`src/rtl/complex_op_pkg.sv`:
```
// Shared definitions for the complex_op encoder/decoder path: default width,
// decoder FSM states and the golden encoder function.
package complex_op_pkg;

  localparam int COMPLEX_OP_WIDTH = 16;

  typedef enum logic [1:0] {
    IDLE = 2'd0,
    RUN  = 2'd1,
    DONE = 2'd2
  } cod_state_t;

  // Golden encoder: code = (d1 | d2) + d2, wrapping mod 2^WIDTH.
  function automatic logic [COMPLEX_OP_WIDTH-1:0] complex_op_ref(
    input logic [COMPLEX_OP_WIDTH-1:0] d1,
    input logic [COMPLEX_OP_WIDTH-1:0] d2
  );
    return (d1 | d2) + d2;
  endfunction

endpackage

```
`src/rtl/complex_op_decoder_if.sv`:
```
// Valid/ready bundle between an encoded-word source and the complex_op decoder.
interface complex_op_decoder_if
  import complex_op_pkg::*;
#(
  parameter int WIDTH = COMPLEX_OP_WIDTH
);

  logic             in_valid;
  logic             in_ready;
  logic [WIDTH-1:0] code_in;
  logic [WIDTH-1:0] key_in;
  logic             out_valid;
  logic             out_ready;
  logic [WIDTH-1:0] data_out;
  logic [WIDTH-1:0] mask_out;
  logic             err_out;

  modport master (
    output in_valid, code_in, key_in, out_ready,
    input  in_ready, out_valid, data_out, mask_out, err_out
  );

  modport slave (
    input  in_valid, code_in, key_in, out_ready,
    output in_ready, out_valid, data_out, mask_out, err_out
  );

endinterface

```
`src/rtl/complex_op_decoder.sv`:
```
// Bit-serial decoder for code = (d1 | d2) + d2: subtracts the key one bit per
// cycle, LSB first, recovering d1 & ~key and flagging codes no d1 could produce.
module complex_op_decoder
  import complex_op_pkg::*;
#(
  parameter  int WIDTH = COMPLEX_OP_WIDTH,
  localparam int CNT_W = $clog2(WIDTH)
) (
  input logic               clk,
  input logic               rst_n,
  complex_op_decoder_if.slave bus
);

  localparam logic [CNT_W-1:0] LAST_IDX = CNT_W'(WIDTH - 1);

  cod_state_t       state_q, state_d;
  logic [CNT_W-1:0] idx_q, idx_d;
  logic             borrow_q, borrow_d;
  logic [WIDTH-1:0] code_q, code_d;
  logic [WIDTH-1:0] key_q, key_d;
  logic [WIDTH-1:0] data_q, data_d;
  logic             err_q, err_d;
  logic [WIDTH-1:0] data_out_q, data_out_d;
  logic [WIDTH-1:0] mask_out_q, mask_out_d;
  logic             err_out_q, err_out_d;

  logic in_ready;
  logic code_bit, key_bit, diff_bit, borrow_next;

  assign in_ready = (state_q == IDLE) && rst_n;

  // One full-subtractor cell: code[i] - key[i] - borrow.
  assign code_bit    = code_q[idx_q];
  assign key_bit     = key_q[idx_q];
  assign diff_bit    = code_bit ^ key_bit ^ borrow_q;
  assign borrow_next = (~code_bit & (key_bit | borrow_q)) | (key_bit & borrow_q);

  always_comb begin
    // NOTE: every next-state signal takes its held value first, so no path
    // through the case below can leave one unassigned and infer a latch.
    state_d    = state_q;
    idx_d      = idx_q;
    borrow_d   = borrow_q;
    code_d     = code_q;
    key_d      = key_q;
    data_d     = data_q;
    err_d      = err_q;
    data_out_d = data_out_q;
    mask_out_d = mask_out_q;
    err_out_d  = err_out_q;

    unique case (state_q)
      IDLE: begin
        if (bus.in_valid && in_ready) begin
          code_d   = bus.code_in;
          key_d    = bus.key_in;
          idx_d    = '0;
          borrow_d = 1'b0;
          data_d   = '0;
          err_d    = 1'b0;
          state_d  = RUN;
        end
      end
      RUN: begin
        data_d[idx_q] = diff_bit & ~key_bit;
        err_d         = err_q | (key_bit & ~diff_bit);
        borrow_d      = borrow_next;
        idx_d         = idx_q + 1'b1;
        // The final borrow is simply dropped: that is the mod 2^WIDTH wrap.
        if (idx_q == LAST_IDX) begin
          data_out_d = data_d;
          mask_out_d = ~key_q;
          err_out_d  = err_d;
          state_d    = DONE;
        end
      end
      DONE: begin
        if (bus.out_ready) state_d = IDLE;
      end
      default: state_d = IDLE;
    endcase
  end

  // NOTE: state registers use non-blocking assignments so every flop samples
  // the pre-edge values computed above, independent of process ordering.
  always_ff @(posedge clk or negedge rst_n) begin
    if (!rst_n) begin
      state_q    <= IDLE;
      idx_q      <= '0;
      borrow_q   <= 1'b0;
      code_q     <= '0;
      key_q      <= '0;
      data_q     <= '0;
      err_q      <= 1'b0;
      data_out_q <= '0;
      mask_out_q <= '0;
      err_out_q  <= 1'b0;
    end else begin
      state_q    <= state_d;
      idx_q      <= idx_d;
      borrow_q   <= borrow_d;
      code_q     <= code_d;
      key_q      <= key_d;
      data_q     <= data_d;
      err_q      <= err_d;
      data_out_q <= data_out_d;
      mask_out_q <= mask_out_d;
      err_out_q  <= err_out_d;
    end
  end

  assign bus.in_ready  = in_ready;
  assign bus.out_valid = (state_q == DONE);
  assign bus.data_out  = data_out_q;
  assign bus.mask_out  = mask_out_q;
  assign bus.err_out   = err_out_q;

endmodule

```
`src/flat_wrapper.sv`:
```
// flat-port wrapper written by rule: the top's interface ports become plain ports
module complex_op_decoder_flat import complex_op_pkg::*;
#(
  parameter  int WIDTH = COMPLEX_OP_WIDTH,
  localparam int CNT_W = $clog2(WIDTH)
)
  (clk, rst_n, bus_in_valid, bus_code_in, bus_key_in, bus_out_ready, bus_in_ready, bus_out_valid, bus_data_out, bus_mask_out, bus_err_out);
  complex_op_decoder_if #(.WIDTH(WIDTH)) bus_i ();
  input logic clk;
  input logic rst_n;
  input wire logic [$bits(bus_i.in_valid)-1:0] bus_in_valid;
  input wire logic [$bits(bus_i.code_in)-1:0] bus_code_in;
  input wire logic [$bits(bus_i.key_in)-1:0] bus_key_in;
  input wire logic [$bits(bus_i.out_ready)-1:0] bus_out_ready;
  output wire logic [$bits(bus_i.in_ready)-1:0] bus_in_ready;
  output wire logic [$bits(bus_i.out_valid)-1:0] bus_out_valid;
  output wire logic [$bits(bus_i.data_out)-1:0] bus_data_out;
  output wire logic [$bits(bus_i.mask_out)-1:0] bus_mask_out;
  output wire logic [$bits(bus_i.err_out)-1:0] bus_err_out;
  assign bus_i.in_valid = bus_in_valid;
  assign bus_i.code_in = bus_code_in;
  assign bus_i.key_in = bus_key_in;
  assign bus_i.out_ready = bus_out_ready;
  assign bus_in_ready = bus_i.in_ready;
  assign bus_out_valid = bus_i.out_valid;
  assign bus_data_out = bus_i.data_out;
  assign bus_mask_out = bus_i.mask_out;
  assign bus_err_out = bus_i.err_out;
  complex_op_decoder #(.WIDTH(WIDTH)) u_core (.clk(clk), .rst_n(rst_n), .bus(bus_i));
endmodule
```
`config.mk`:
```
export PLATFORM = ihp-sg13g2
export DESIGN_NAME = complex_op_decoder_flat
export DESIGN_NICKNAME = d
export VERILOG_FILES = /design/src/rtl/complex_op_pkg.sv /design/src/rtl/complex_op_decoder_if.sv /design/src/rtl/complex_op_decoder.sv /design/src/flat_wrapper.sv
export SDC_FILE = /design/constraint.sdc
export NUM_CORES = 1
export LEC_CHECK = 0
export CAP_MARGIN = 30
export CORE_UTILIZATION = 65
export DETAILED_ROUTE_END_ITERATION = 7
export DONT_BUFFER_PORTS = 1
export PLACE_DENSITY = 0.85
export SLEW_MARGIN = 40
export SYNTH_ARGS = -nofsm -noshare
export SYNTH_HDL_FRONTEND = slang
export SYNTH_SLANG_ARGS = --single-unit
```
`constraint.sdc`:
```
create_clock -name clk -period 2.35 [get_ports clk]
set_clock_uncertainty 0.2 [all_clocks]
set_input_delay 0.47 -clock clk [delete_from_list [all_inputs] [get_ports clk]]
set_output_delay 0.47 -clock clk [all_outputs]
set_load 0.02 [all_outputs]
```
==> results of run 1 <==
## cells by family (layout without fill, tap and decap cells)
kind of cell / after synthesis / after routing / synth area share, %
AOI/OAI and AO/OA: 86 / 86 / 10.9
buffers and inverters: 27 / 58 / 4.91
DFF: 88 / 88 / 59.2
muxes: 44 / 44 / 13.2
and+or+nand+nor: 109 / 109 / 11.8
## power by group
part	total (mW)	switching, mW	internal (mW)
clock network	0.890	0.367	0.523
logic	1.10	0.540	0.556
registers	3.16	0.368	2.80
total	5.15	1.28	3.87
## how the worst max path moves through the flow
stage | endpoint | slack [ns] | depth (start not counted)
finish | u_core.bus.data_out[6] | 0.51 | 7
global route | u_core.bus.data_out[5] | 0.36 | 8
CTS | u_core.bus.data_out[6] | 0.50 | 7
detailed placement | u_core.bus.data_out[6] | 0.51 | 7
global placement | u_core.bus.data_out[6] | 0.58 | 7
floorplan | u_core.key_q[11] | 0.58 | 6
## cell usage in the layout, fill, tap and decap left out, drive strengths merged
cell / instances
dfrbpq: 88
o21ai: 73
nand2: 62
buf: 48
mux2: 36
nand2b: 13
nor2: 11
inv: 10
mux4: 8
and2: 7
a21oi: 7
nor3: 6
a22oi: 5
nor2b: 4
or2: 2
nand3: 2
and3: 1
nor4: 1
a21o: 1
## area by class of cell
type / instances / area (µm²) / share of cell area (%)
multi-input cells: 239 / 2610 / 34.4
flip-flops and latches: 88 / 4310 / 56.8
inverters: 2 / 10.9 / 0.143
repair buffers: 31 / 225 / 2.96
clock inverters: 8 / 43.5 / 0.573
clock buffers: 17 / 392 / 5.16
## metal layers
metal / vias up / GRT usage [%]
Metal1: 1363 / -
Metal2: 1141 / 20.8
Metal4: 0 / 0
Metal3: 54 / 11.8
Metal5: - / 0
## sequential cells by signal, summed over array words and instances, names as in the netlist
| register | flops |
|---|---|
| u_core.bus.mask_out | 16 |
| u_core.code_q | 16 |
| u_core.key_q | 16 |
| u_core.data_q | 15 |
| u_core.state_q | 2 |
| u_core.idx_q | 4 |
| u_core.bus.err_out | 1 |
| u_core.borrow_q | 1 |
| u_core.bus.data_out | 16 |
| u_core.err_q | 1 |
## worst max-delay path, delay by kind of cell, from the launching register on
family	cells	cell delay [ns]
AND/OR/NAND/NOR	3	0.47
AO/OA/AOI/OAI	1	0.11
flip-flops	1	0.39
buffers and inverters	3	0.55
## through the flow
stage / util (%) / worst slack (ns) / power (mW)
after CTS: 70.8 / 0.498 / 5.17
final: 70.8 / 0.509 / 5.15
after detailed placement: 66.7 / 0.508 / 4.28
after global placement: 66.7 / 0.575 / 4.23
after global routing: 70.8 / 0.358 / 5.40
after floorplan: - / 0.581 / 4.16
==> results.md, run 1 <==
- Violated checks: max-fanout violations
- Share of final-layout standard cells stronger than drive strength 1: under 10%
- Wire length reported by the detailed router: roughly 11000 µm
- Dominant cell type by area after synthesis: sg13g2_dfrbpq_1
- Count of buffers inserted at the top-level ports: 0
- Sequential cell area fraction in the yosys report: around 59%
- Number of design rule violations left after detail routing: 0
- Iteration-0 DRC count of the detailed router: between 200 and 250
- Number of max-fanout violations in the final report: 1
- Setup TNS: 0 ns
- Least-Margin Pin Slew: about 0.33 ns
- ANT cells: 0
- CTS tree: built
- Count of inserted tapcells: 0
- Number of synthesized register bits: about 90
- Maximum number of pins on one net before global-route repair: 91
- Critical path launch point type: flip-flop
- Number of cells traversed by the worst register-to-register path: 7
- Setup crit end kind: flip-flop
- Sum of Metal3 wire segment lengths after detailed routing: about 4700 µm
- Stage delay of the slowest cell on the critical path: slightly below 0.4 ns
- Metal4 wire length: just over 200 µm
- Startpoint-to-endpoint class of the critical path: reg -> reg
- Reg2Reg Launch Point: u_core.idx_q[0]
- Path category of the worst min-delay check: in -> async
- Synthesized area per cell: between 20 and 25 µm²
- Clock period minus worst slack: ~1.8 ns
- Global placer's final weighted congestion: roughly 0.50
- Distinct cell type count after synthesis: 24
- Ys flop type: sg13g2_dfrbpq_1
- Row count: 27
- Number of nets produced by synthesis: a little under 400
- Number of antenna violations at the first check in global routing: 0
- End of the worst register-to-register path: u_core.bus.data_out[6]
- Number of resized instances in the post-cts repair step: 0
- Uppermost metal layer occupied by signal nets: Metal4
- Result of the run: finished, violations left
- Sum of routed wire segments on Metal2: a little over 6000 µm
- Placed cell areas: slightly above 0.007 mm²
- Via/cell ratio: about 6.6
- GRT Residual Overflow: 0
- Root buffer cell: sg13g2_buf_4
- Maximum net fanout on the critical path: 8
- Power per Cell Area: 678 mW/mm²
- Pre-antenna DRT Iters: 4
- Effective utilization at floorplan: 67.9%
- R2r setup slk: slightly above 0.5 ns
- Most frequently used cell type in the post-synthesis netlist: sg13g2_dfrbpq_1
- Clock transition at the register clock pins on the worst setup and hold paths after CTS: about 0.04 ns
- Final-report hold violation count: 0
- Vias in the first global route: about 2.5k
- List of cells traversed by the critical path: buf_1, and2_1, and2_1, nand2_1, buf_1, buf_1, o21ai_1
- Most used cell, CP: sg13g2_buf_1
- Die footprint: 0.0198 mm²
- Hold-fix buffers at CTS: 0
- Layout area overhead: 4.31%
- Via count: 2558
- First-pass GRT wire length: 17300 µm
- GRT Resource Usage Total: 7.89%
- Placed instance count: 360
- Max stage delay cell, worst path: sg13g2_dfrbpq_1
- Antenna viol nets, final: 0
- Routed WL per cell: slightly below 30 µm
- Number of maximum-capacitance constraint violations: 0
- Non-filler instance count after layout: approximately 390
- Bufs on Longest Clock Path: 2
- Number of setup violations in the final report: 0
- Top cells by area, synth: sg13g2_dfrbpq_1, sg13g2_o21ai_1, sg13g2_mux2_1, sg13g2_nand2_1, sg13g2_mux4_1
- FMAX: between 500 and 600 MHz
- Worst path arrival time: about 1.8 ns
- Portion of the clock cycle consumed by the worst path in the final layout: between 70 and 80%
- Final-stage net count: about 420
- TritonCTS Buffers: 17
- Die width: 141 µm
- Vert. Die Dim: around 140 µm
- Worst vdd rail ir drop: ~0.0066 V
- Final hold slack: about 0.04 ns
- Count of final max-slew check failures: 0
- Max transition margin: 86.8%
- Top cell type's share of synthesized area: roughly 59%
- Startpoint of the most critical setup path: u_core.idx_q[0]
- CP required: ~2.4 ns
- Unrepaired setup endpoints after global routing: no
- Clock insertion delay at the later pin of the skew report: between 0.3 and 0.4 ns
- Number of buffers added for setup after CTS: 0
- Cell count after synthesis: 354
- Post-synth design cell area: 0.00728 mm²
- I/O Pins: 71
- Filler cell count: 452
- Number of clock sinks: 88
- Finished Cell Area: around 0.0076 mm²
- Core footprint: approximately 0.011 mm²
- Htree depth: 4
- Total leakage power: around 240 nW
- DPL Wire Length: around 8300 µm
- Count of yosys warnings during synthesis: 1
- Post-synth top cells: sg13g2_dfrbpq_1, sg13g2_o21ai_1, sg13g2_nand2_1
Power figures use the tool's default switching activity.
==> run 2, diff against run 1 <==
- CORE_UTILIZATION: 65 -> 61
- PLACE_DENSITY: 0.85 -> 0.8
- clock period: 2.35 -> 1.7 ns (I/O delays scaled with it)
==> run 2 against run 1 <==
Compared with the run above:
- the flow finishes with violations (negative hold slack, max-fanout violations)
- utilization increased by 0.93 points
- first-iteration DRC count is 5.5% higher
- cell area rose by 8.9%
- flip-flop and latch count did not move
- combinational power up 55%
- sequential share of layout area is 4.6 points lower
- critical path type unchanged
==> results.md, run 2 (synthesis results as in run 1) <==
- FMAX: 613 MHz
- Count of inserted tapcells: 0
- Non-filler instance count after layout: around 420
- Setup TNS: 0 ns
- Number of setup violations in the final report: 0
- Register share of total power: just under 60%
- Highest-count cells in the layout ignoring fill and taps: sg13g2_dfrbpq_1, sg13g2_o21ai_1, sg13g2_nand2_1
- Clock transition at the register clock pins on the worst setup and hold paths after CTS: 0.03 ns
- Portion of the clock cycle consumed by the worst path in the final layout: 95.9%
- Combinational cell fraction of total power: between 20% and 30%
- Clock group share of total power: between 10% and 20%
- Share of total power consumed by net switching: between 20% and 30%
- Switching power: 1.83 mW
- Setup crit end kind: flip-flop
- I/O Pins: 71
- Maximum number of pins on one net before global-route repair: 91
- Number of clock sinks: 88
- Bufs on Longest Clock Path: 2
- GRT Residual Overflow: 0
- Maximum net fanout on the critical path: 6
- Number of max-fanout violations in the final report: 1
- Min setup slack post-route: around 0.069 ns
- Pre-antenna DRT Iters: 4
- Die width: 144 µm
- Core footprint: ~0.012 mm²
- Wire length reported by the detailed router: around 12000 µm
- Layout area overhead: 13.6%
- Vert. Die Dim: between 100 and 150 µm
- Hold-fix buffers at CTS: 33
- Final hold slack: -0.0931 ns
- Clock insertion delay at the later pin of the skew report: ~0.33 ns
- Unrepaired setup endpoints after global routing: no
- Cell internal power dissipation: 5.47 mW
- DPL Wire Length: between 8000 and 9000 µm
- ANT cells: 0
- Count of final max-slew check failures: 0
- Routed WL per cell: around 29 µm
- Via/cell ratio: about 6.6
- Max transition margin: between 80% and 90%
- Number of maximum-capacitance constraint violations: 0
- Final-stage net count: about 450
- GRT Resource Usage Total: under 10%
- Path category of the worst min-delay check: in -> async
- Result of the run: finished, violations left
- CP required: between 1.5 and 2 ns
- Die footprint: 0.0208 mm²
- Count of buffers inserted at the top-level ports: 0
- Effective utilization at floorplan: 63.1%
- Antenna viol nets, final: 0
- Final-report hold violation count: 88
- Via count: between 2k and 3k
- Critical path launch point type: flip-flop
- Row count: 28
- Startpoint-to-endpoint class of the critical path: reg -> reg
- Number of cells traversed by the worst register-to-register path: 7
- Clock period minus worst slack: around 1.6 ns
- Share of final-layout standard cells stronger than drive strength 1: roughly 7.3%
- Root buffer cell: sg13g2_buf_4
- Iteration-0 DRC count of the detailed router: ~230
- Filler cell count: 479
- Number of antenna violations at the first check in global routing: 0
- Number of design rule violations left after detail routing: 0
- Least-Margin Pin Slew: about 0.28 ns
- Htree depth: 4
- Most frequent standard cell in the layout excluding fill and tap cells: sg13g2_dfrbpq_1
- Dpl ws: between 0.09 and 0.1 ns
- Global placer's final weighted congestion: ~0.5
- Worst path arrival time: about 1.6 ns
- TritonCTS Buffers: 17
- First-pass GRT wire length: approximately 19000 µm
- Worst vdd rail ir drop: 0.00976 V
- Vias in the first global route: 2786
- Placed instance count: ~370
- CTS tree: built
- Power per Cell Area: just under 900 mW/mm²
- Violated checks: negative hold slack, max-fanout violations
- Total leakage power: approximately 270 nW
[run 2: changes by cell type in the layout (fill, tap and decap cells not counted)]
cell / before / now
sg13g2_buf_2: 0 / 7
sg13g2_nand2_1: 62 / 61
sg13g2_nand2_2: 0 / 1
sg13g2_buf_4: 1 / 2
sg13g2_nand2b_1: 13 / 12
sg13g2_buf_1: 31 / 25
sg13g2_buf_8: 16 / 20
sg13g2_nand2b_2: 0 / 1
sg13g2_dlygate4sd3_1: 0 / 33
[run 2: power groups by stage]
stage / Combinational [mW] / Clock, mW / Sequential (mW)
after CTS: 1.66 / 1.25 / 4.37
after detailed placement: 1.61 / 0 / 4.40
after global placement: 1.56 / 0 / 4.38
after global routing: 1.87 / 1.33 / 4.43
after floorplan: 1.54 / 0 / 4.21
final: 1.71 / 1.23 / 4.35
[run 2: final cells by class]
type / count / area [µm²] / share of cell area, %
Inverter: 2 / 10.9 / 0.132
Clock inverter: 8 / 43.5 / 0.526
Sequential cell: 88 / 4310 / 52.1
Multi-Input combinational cell: 239 / 2620 / 31.7
Clock buffer: 17 / 392 / 4.74
Timing Repair Buffer: 70 / 893 / 10.8
[run 2: path summary, 6_finish.rpt]
kind	startpoint	endpoint	slack, ns
max	u_core.idx_q[0]	u_core.data_q[13]	0.07
min	rst_n	u_core.code_q[5]	-0.09
max reg2reg	u_core.idx_q[0]	u_core.data_q[13]	0.07
min reg2reg	u_core.data_q[5]	u_core.data_q[5]	0.09
max in group asynchronous	rst_n	u_core.bus.data_out[4]	1.34
min in group clk	u_core.data_q[5]	u_core.data_q[5]	0.09
[run 2: timing repair]
| action | CTS | global route |
|---|---|---|
| endpoints found under the hold margin | 121 | 88 |
| setup endpoints to repair | 0 | 22 |
| setup buffers | 0 | 1 |
| resized for setup | 0 | 3 |
[run 2: metrics by stage]
| step | utilization, % | instance area, µm² | power (mW) |
|---|---|---|---|
| 3_3_place_gp | 63.1 | 7280 | 5.94 |
| 3_5_place_dp | 63.1 | 7280 | 6.01 |
| 2_1_floorplan | - | 7280 | 5.75 |
| 5_1_grt | 71.7 | 8270 | 7.64 |
| 4_1_cts | 71.6 | 8250 | 7.28 |
| 6_report | 71.7 | 8270 | 7.29 |
[run 2: routing by layer]
| layer | share of wire [%] | wire length [µm] | global-route usage [%] | vias to the layer above |
|---|---|---|---|---|
| Metal5 | 0.22 | 27 | 0 | - |
| Metal4 | 2.5 | 304 | 0 | 2 |
| Metal3 | 41 | 5000 | 11.5 | 69 |
| Metal2 | 57 | 6980 | 22.8 | 1296 |
| Metal1 | - | - | - | 1444 |
[run 2: critical path, cell delays in order, from the launching register on]
cell and delay (ns):
sg13g2_dfrbpq_1 0.21, sg13g2_buf_8 0.10, sg13g2_mux4_1 0.22, sg13g2_a22oi_1 0.15, sg13g2_a21oi_1 0.14, sg13g2_o21ai_1 0.21
sg13g2_buf_1 0.18, sg13g2_o21ai_1 0.09
==> run 3, diff against run 2 <==
- CORE_UTILIZATION: 61 -> 55
- PLACE_DENSITY: 0.8 -> 0.73
- RECOVER_POWER: not set -> 100
==> run 3 against run 2 <==
Compared with the run above:
- the flow still finishes with violations (negative hold slack, max-fanout violations)
- register-to-register slack improved by 0.04 ns
- sequential share of layout area rose by 0.54 points
- cell area fell by 0.99%
- first-iteration DRC count fell by 30%
- cell count did not move
- clock power barely moved
- utilization fell by 8.8 points
- worst setup slack improved by 0.044 ns
- flip-flop and latch count did not move
- largest power group unchanged
- highest routed layer is now Metal4
==> results.md, run 3 (synthesis results as in run 1) <==
- Result of the run: finished, violations left
- Violated checks: negative hold slack, max-fanout violations
- Path category of the worst min-delay check: in -> async
- Count of buffer and inverter cells on the critical path: 1
- CTS tree: built
- Bufs on Longest Clock Path: 2
- Setup TNS: 0 ns
- FMAX: between 600 and 700 MHz
- Register share of total power: between 60% and 70%
- Share of final-layout standard cells stronger than drive strength 1: under 10%
- Hold-fix buffers at CTS: 33
- Max stage delay cell, worst path: sg13g2_dfrbpq_2
- Vias in the first global route: about 2.8k
- Cell internal power dissipation: approximately 5.4 mW
- Number of clock sinks: between 80 and 90
- Maximum net fanout on the critical path: 8
- Least-Margin Pin Slew: around 0.26 ns
- Clock transition at the register clock pins on the worst setup and hold paths after CTS: approximately 0.030 ns
- Setup crit end kind: flip-flop
- Clock period minus worst slack: 1.59 ns
- Root buffer cell: sg13g2_buf_4
- Row count: 30
- Placed instance count: 364
- Number of design rule violations left after detail routing: 0
- Dpl ws: ~0.0038 ns
- GRT Residual Overflow: 0
- Wire length reported by the detailed router: around 12000 µm
- Clock group share of total power: 17.0%
- Non-filler instance count after layout: ~420
- Number of max-fanout violations in the final report: 1
- Iteration-0 DRC count of the detailed router: 160
- Cell type group with the largest total delay on the critical path: compound AO/OA/AOI/OAI gates
- Core footprint: between 0.01 and 0.015 mm²
- Share of total power consumed by net switching: about 24%
- Count of final max-slew check failures: 0
- Die footprint: between 0.02 and 0.025 mm²
- Die width: about 150 µm
- Number of setup violations in the final report: 0
- Global placer's final weighted congestion: roughly 0.51
- Maximum number of pins on one net before global-route repair: 91
- GRT Resource Usage Total: 7.16%
- ANT cells: 0
- Min setup slack post-route: about 0.11 ns
- Layout area overhead: 12.5%
- DPL Wire Length: 8250 µm
- TritonCTS Buffers: 17
- Effective utilization at floorplan: between 50 and 60%
- Vert. Die Dim: between 150 and 200 µm
- Switching power: between 1.5 and 2 mW
- Overall power after layout: just over 7 mW
- Clock insertion delay at the later pin of the skew report: about 0.33 ns
- Number of maximum-capacitance constraint violations: 0
- Htree depth: 4
- Max transition margin: 89.7%
- Final-report hold violation count: 88
- CP required: ~1.7 ns
- Worst vdd rail ir drop: around 0.012 V
- Final hold slack: -0.0912 ns
- Count of inserted tapcells: 0
- Via count: roughly 2.7k
- Final Util: a little over three fifths
- Routed WL per cell: 27.4 µm
- Portion of the clock cycle consumed by the worst path in the final layout: a little over 90%
- Final-stage net count: between 400 and 500
- I/O Pins: 71
- Most used cell, CP: sg13g2_o21ai_1
- Startpoint-to-endpoint class of the critical path: reg -> reg
- Highest-count cells in the layout ignoring fill and taps: sg13g2_dfrbpq_1, sg13g2_o21ai_1, sg13g2_nand2_1
- Total leakage power: 359 nW
- Most frequent standard cell in the layout excluding fill and tap cells: sg13g2_dfrbpq_1
- Pre-antenna DRT Iters: 4
- Number of antenna violations at the first check in global routing: 0
- List of cells traversed by the critical path: mux4_1, a22oi_1, a21oi_1, o21ai_1, buf_2, o21ai_1
- Filler cell count: 614
- Worst path arrival time: roughly 1.6 ns
- Unrepaired setup endpoints after global routing: no
- First-pass GRT wire length: approximately 18000 µm
- Stage delay of the slowest cell on the critical path: between 0.2 and 0.3 ns
- Critical path launch point type: flip-flop
- Antenna viol nets, final: 0
- Count of buffers inserted at the top-level ports: 0
- Power per Cell Area: slightly below 900 mW/mm²
- Via/cell ratio: around 6.4
- Combinational cell fraction of total power: between 20 and 25%
==> run 3: power groups by stage <==
stage          Combinational, mW  Clock (mW)  Sequential [mW]
2_1_floorplan               1.54           0             4.21
3_3_place_gp                1.50           0             4.40
3_5_place_dp                1.53           0             4.40
4_1_cts                     1.59        1.26             4.38
5_1_grt                     1.81        1.33             4.44
6_report                    1.62        1.23             4.36
==> run 3: final cells by class <==
type / instances / area, µm² / share of cell area [%]
Clock buffer: 17 / 392 / 4.79
Clock inverter: 8 / 43.5 / 0.532
Inverter: 2 / 10.9 / 0.133
Multi-Input combinational cell: 239 / 2620 / 31.9
Sequential cell: 88 / 4310 / 52.7
Timing Repair Buffer: 70 / 815 / 9.95
==> run 3: routing by layer <==
metal / global-route usage (%) / vias up / wire (µm)
Metal1: - / 1442 / -
Metal3: 10.9 / 30 / 4910
Metal2: 18.6 / 1223 / 6570
Metal5: 0 / - / 0
Metal4: 0.0205 / 0 / 118
==> run 3: timing repair <==
action,in CTS,in global routing
gates resized for setup,1,1
endpoints found under the hold margin,121,88
pin swaps,0,1
setup endpoints to repair,6,11
setup buffers,0,2
==> run 3: final timing paths <==
kind                                  start                 endpoint  slack (ns)  cells after the start
setup / recovery            u_core.idx_q[0]         u_core.data_q[6]        0.11                      6
hold / removal                        rst_n         u_core.code_q[2]       -0.09                      0
setup reg to reg            u_core.idx_q[0]         u_core.data_q[6]        0.11                      6
hold reg to reg            u_core.data_q[9]         u_core.data_q[9]        0.08                      2
max in group asynchronous             rst_n  u_core.bus.data_out[14]        1.35                      0
min in group clk           u_core.data_q[9]         u_core.data_q[9]        0.08                      2
==> run 3: worst reg2reg max path: stages, from the launching register on <==
cell and delay [ns]:
sg13g2_dfrbpq_2 0.26, sg13g2_mux4_1 0.26, sg13g2_a22oi_1 0.14, sg13g2_a21oi_1 0.12
sg13g2_o21ai_1 0.22, sg13g2_buf_2 0.19, sg13g2_o21ai_1 0.09
==> run 3: through the flow <==
step | hold slack [ns] | instance area (µm²)
final | -0.0912 | 8190
after global routing | -0.108 | 8190
after CTS | -0.0641 | 8180
after detailed placement | 0.0771 | 7210
after global placement | 0.0715 | 7210
after floorplan | 0.0624 | 7280
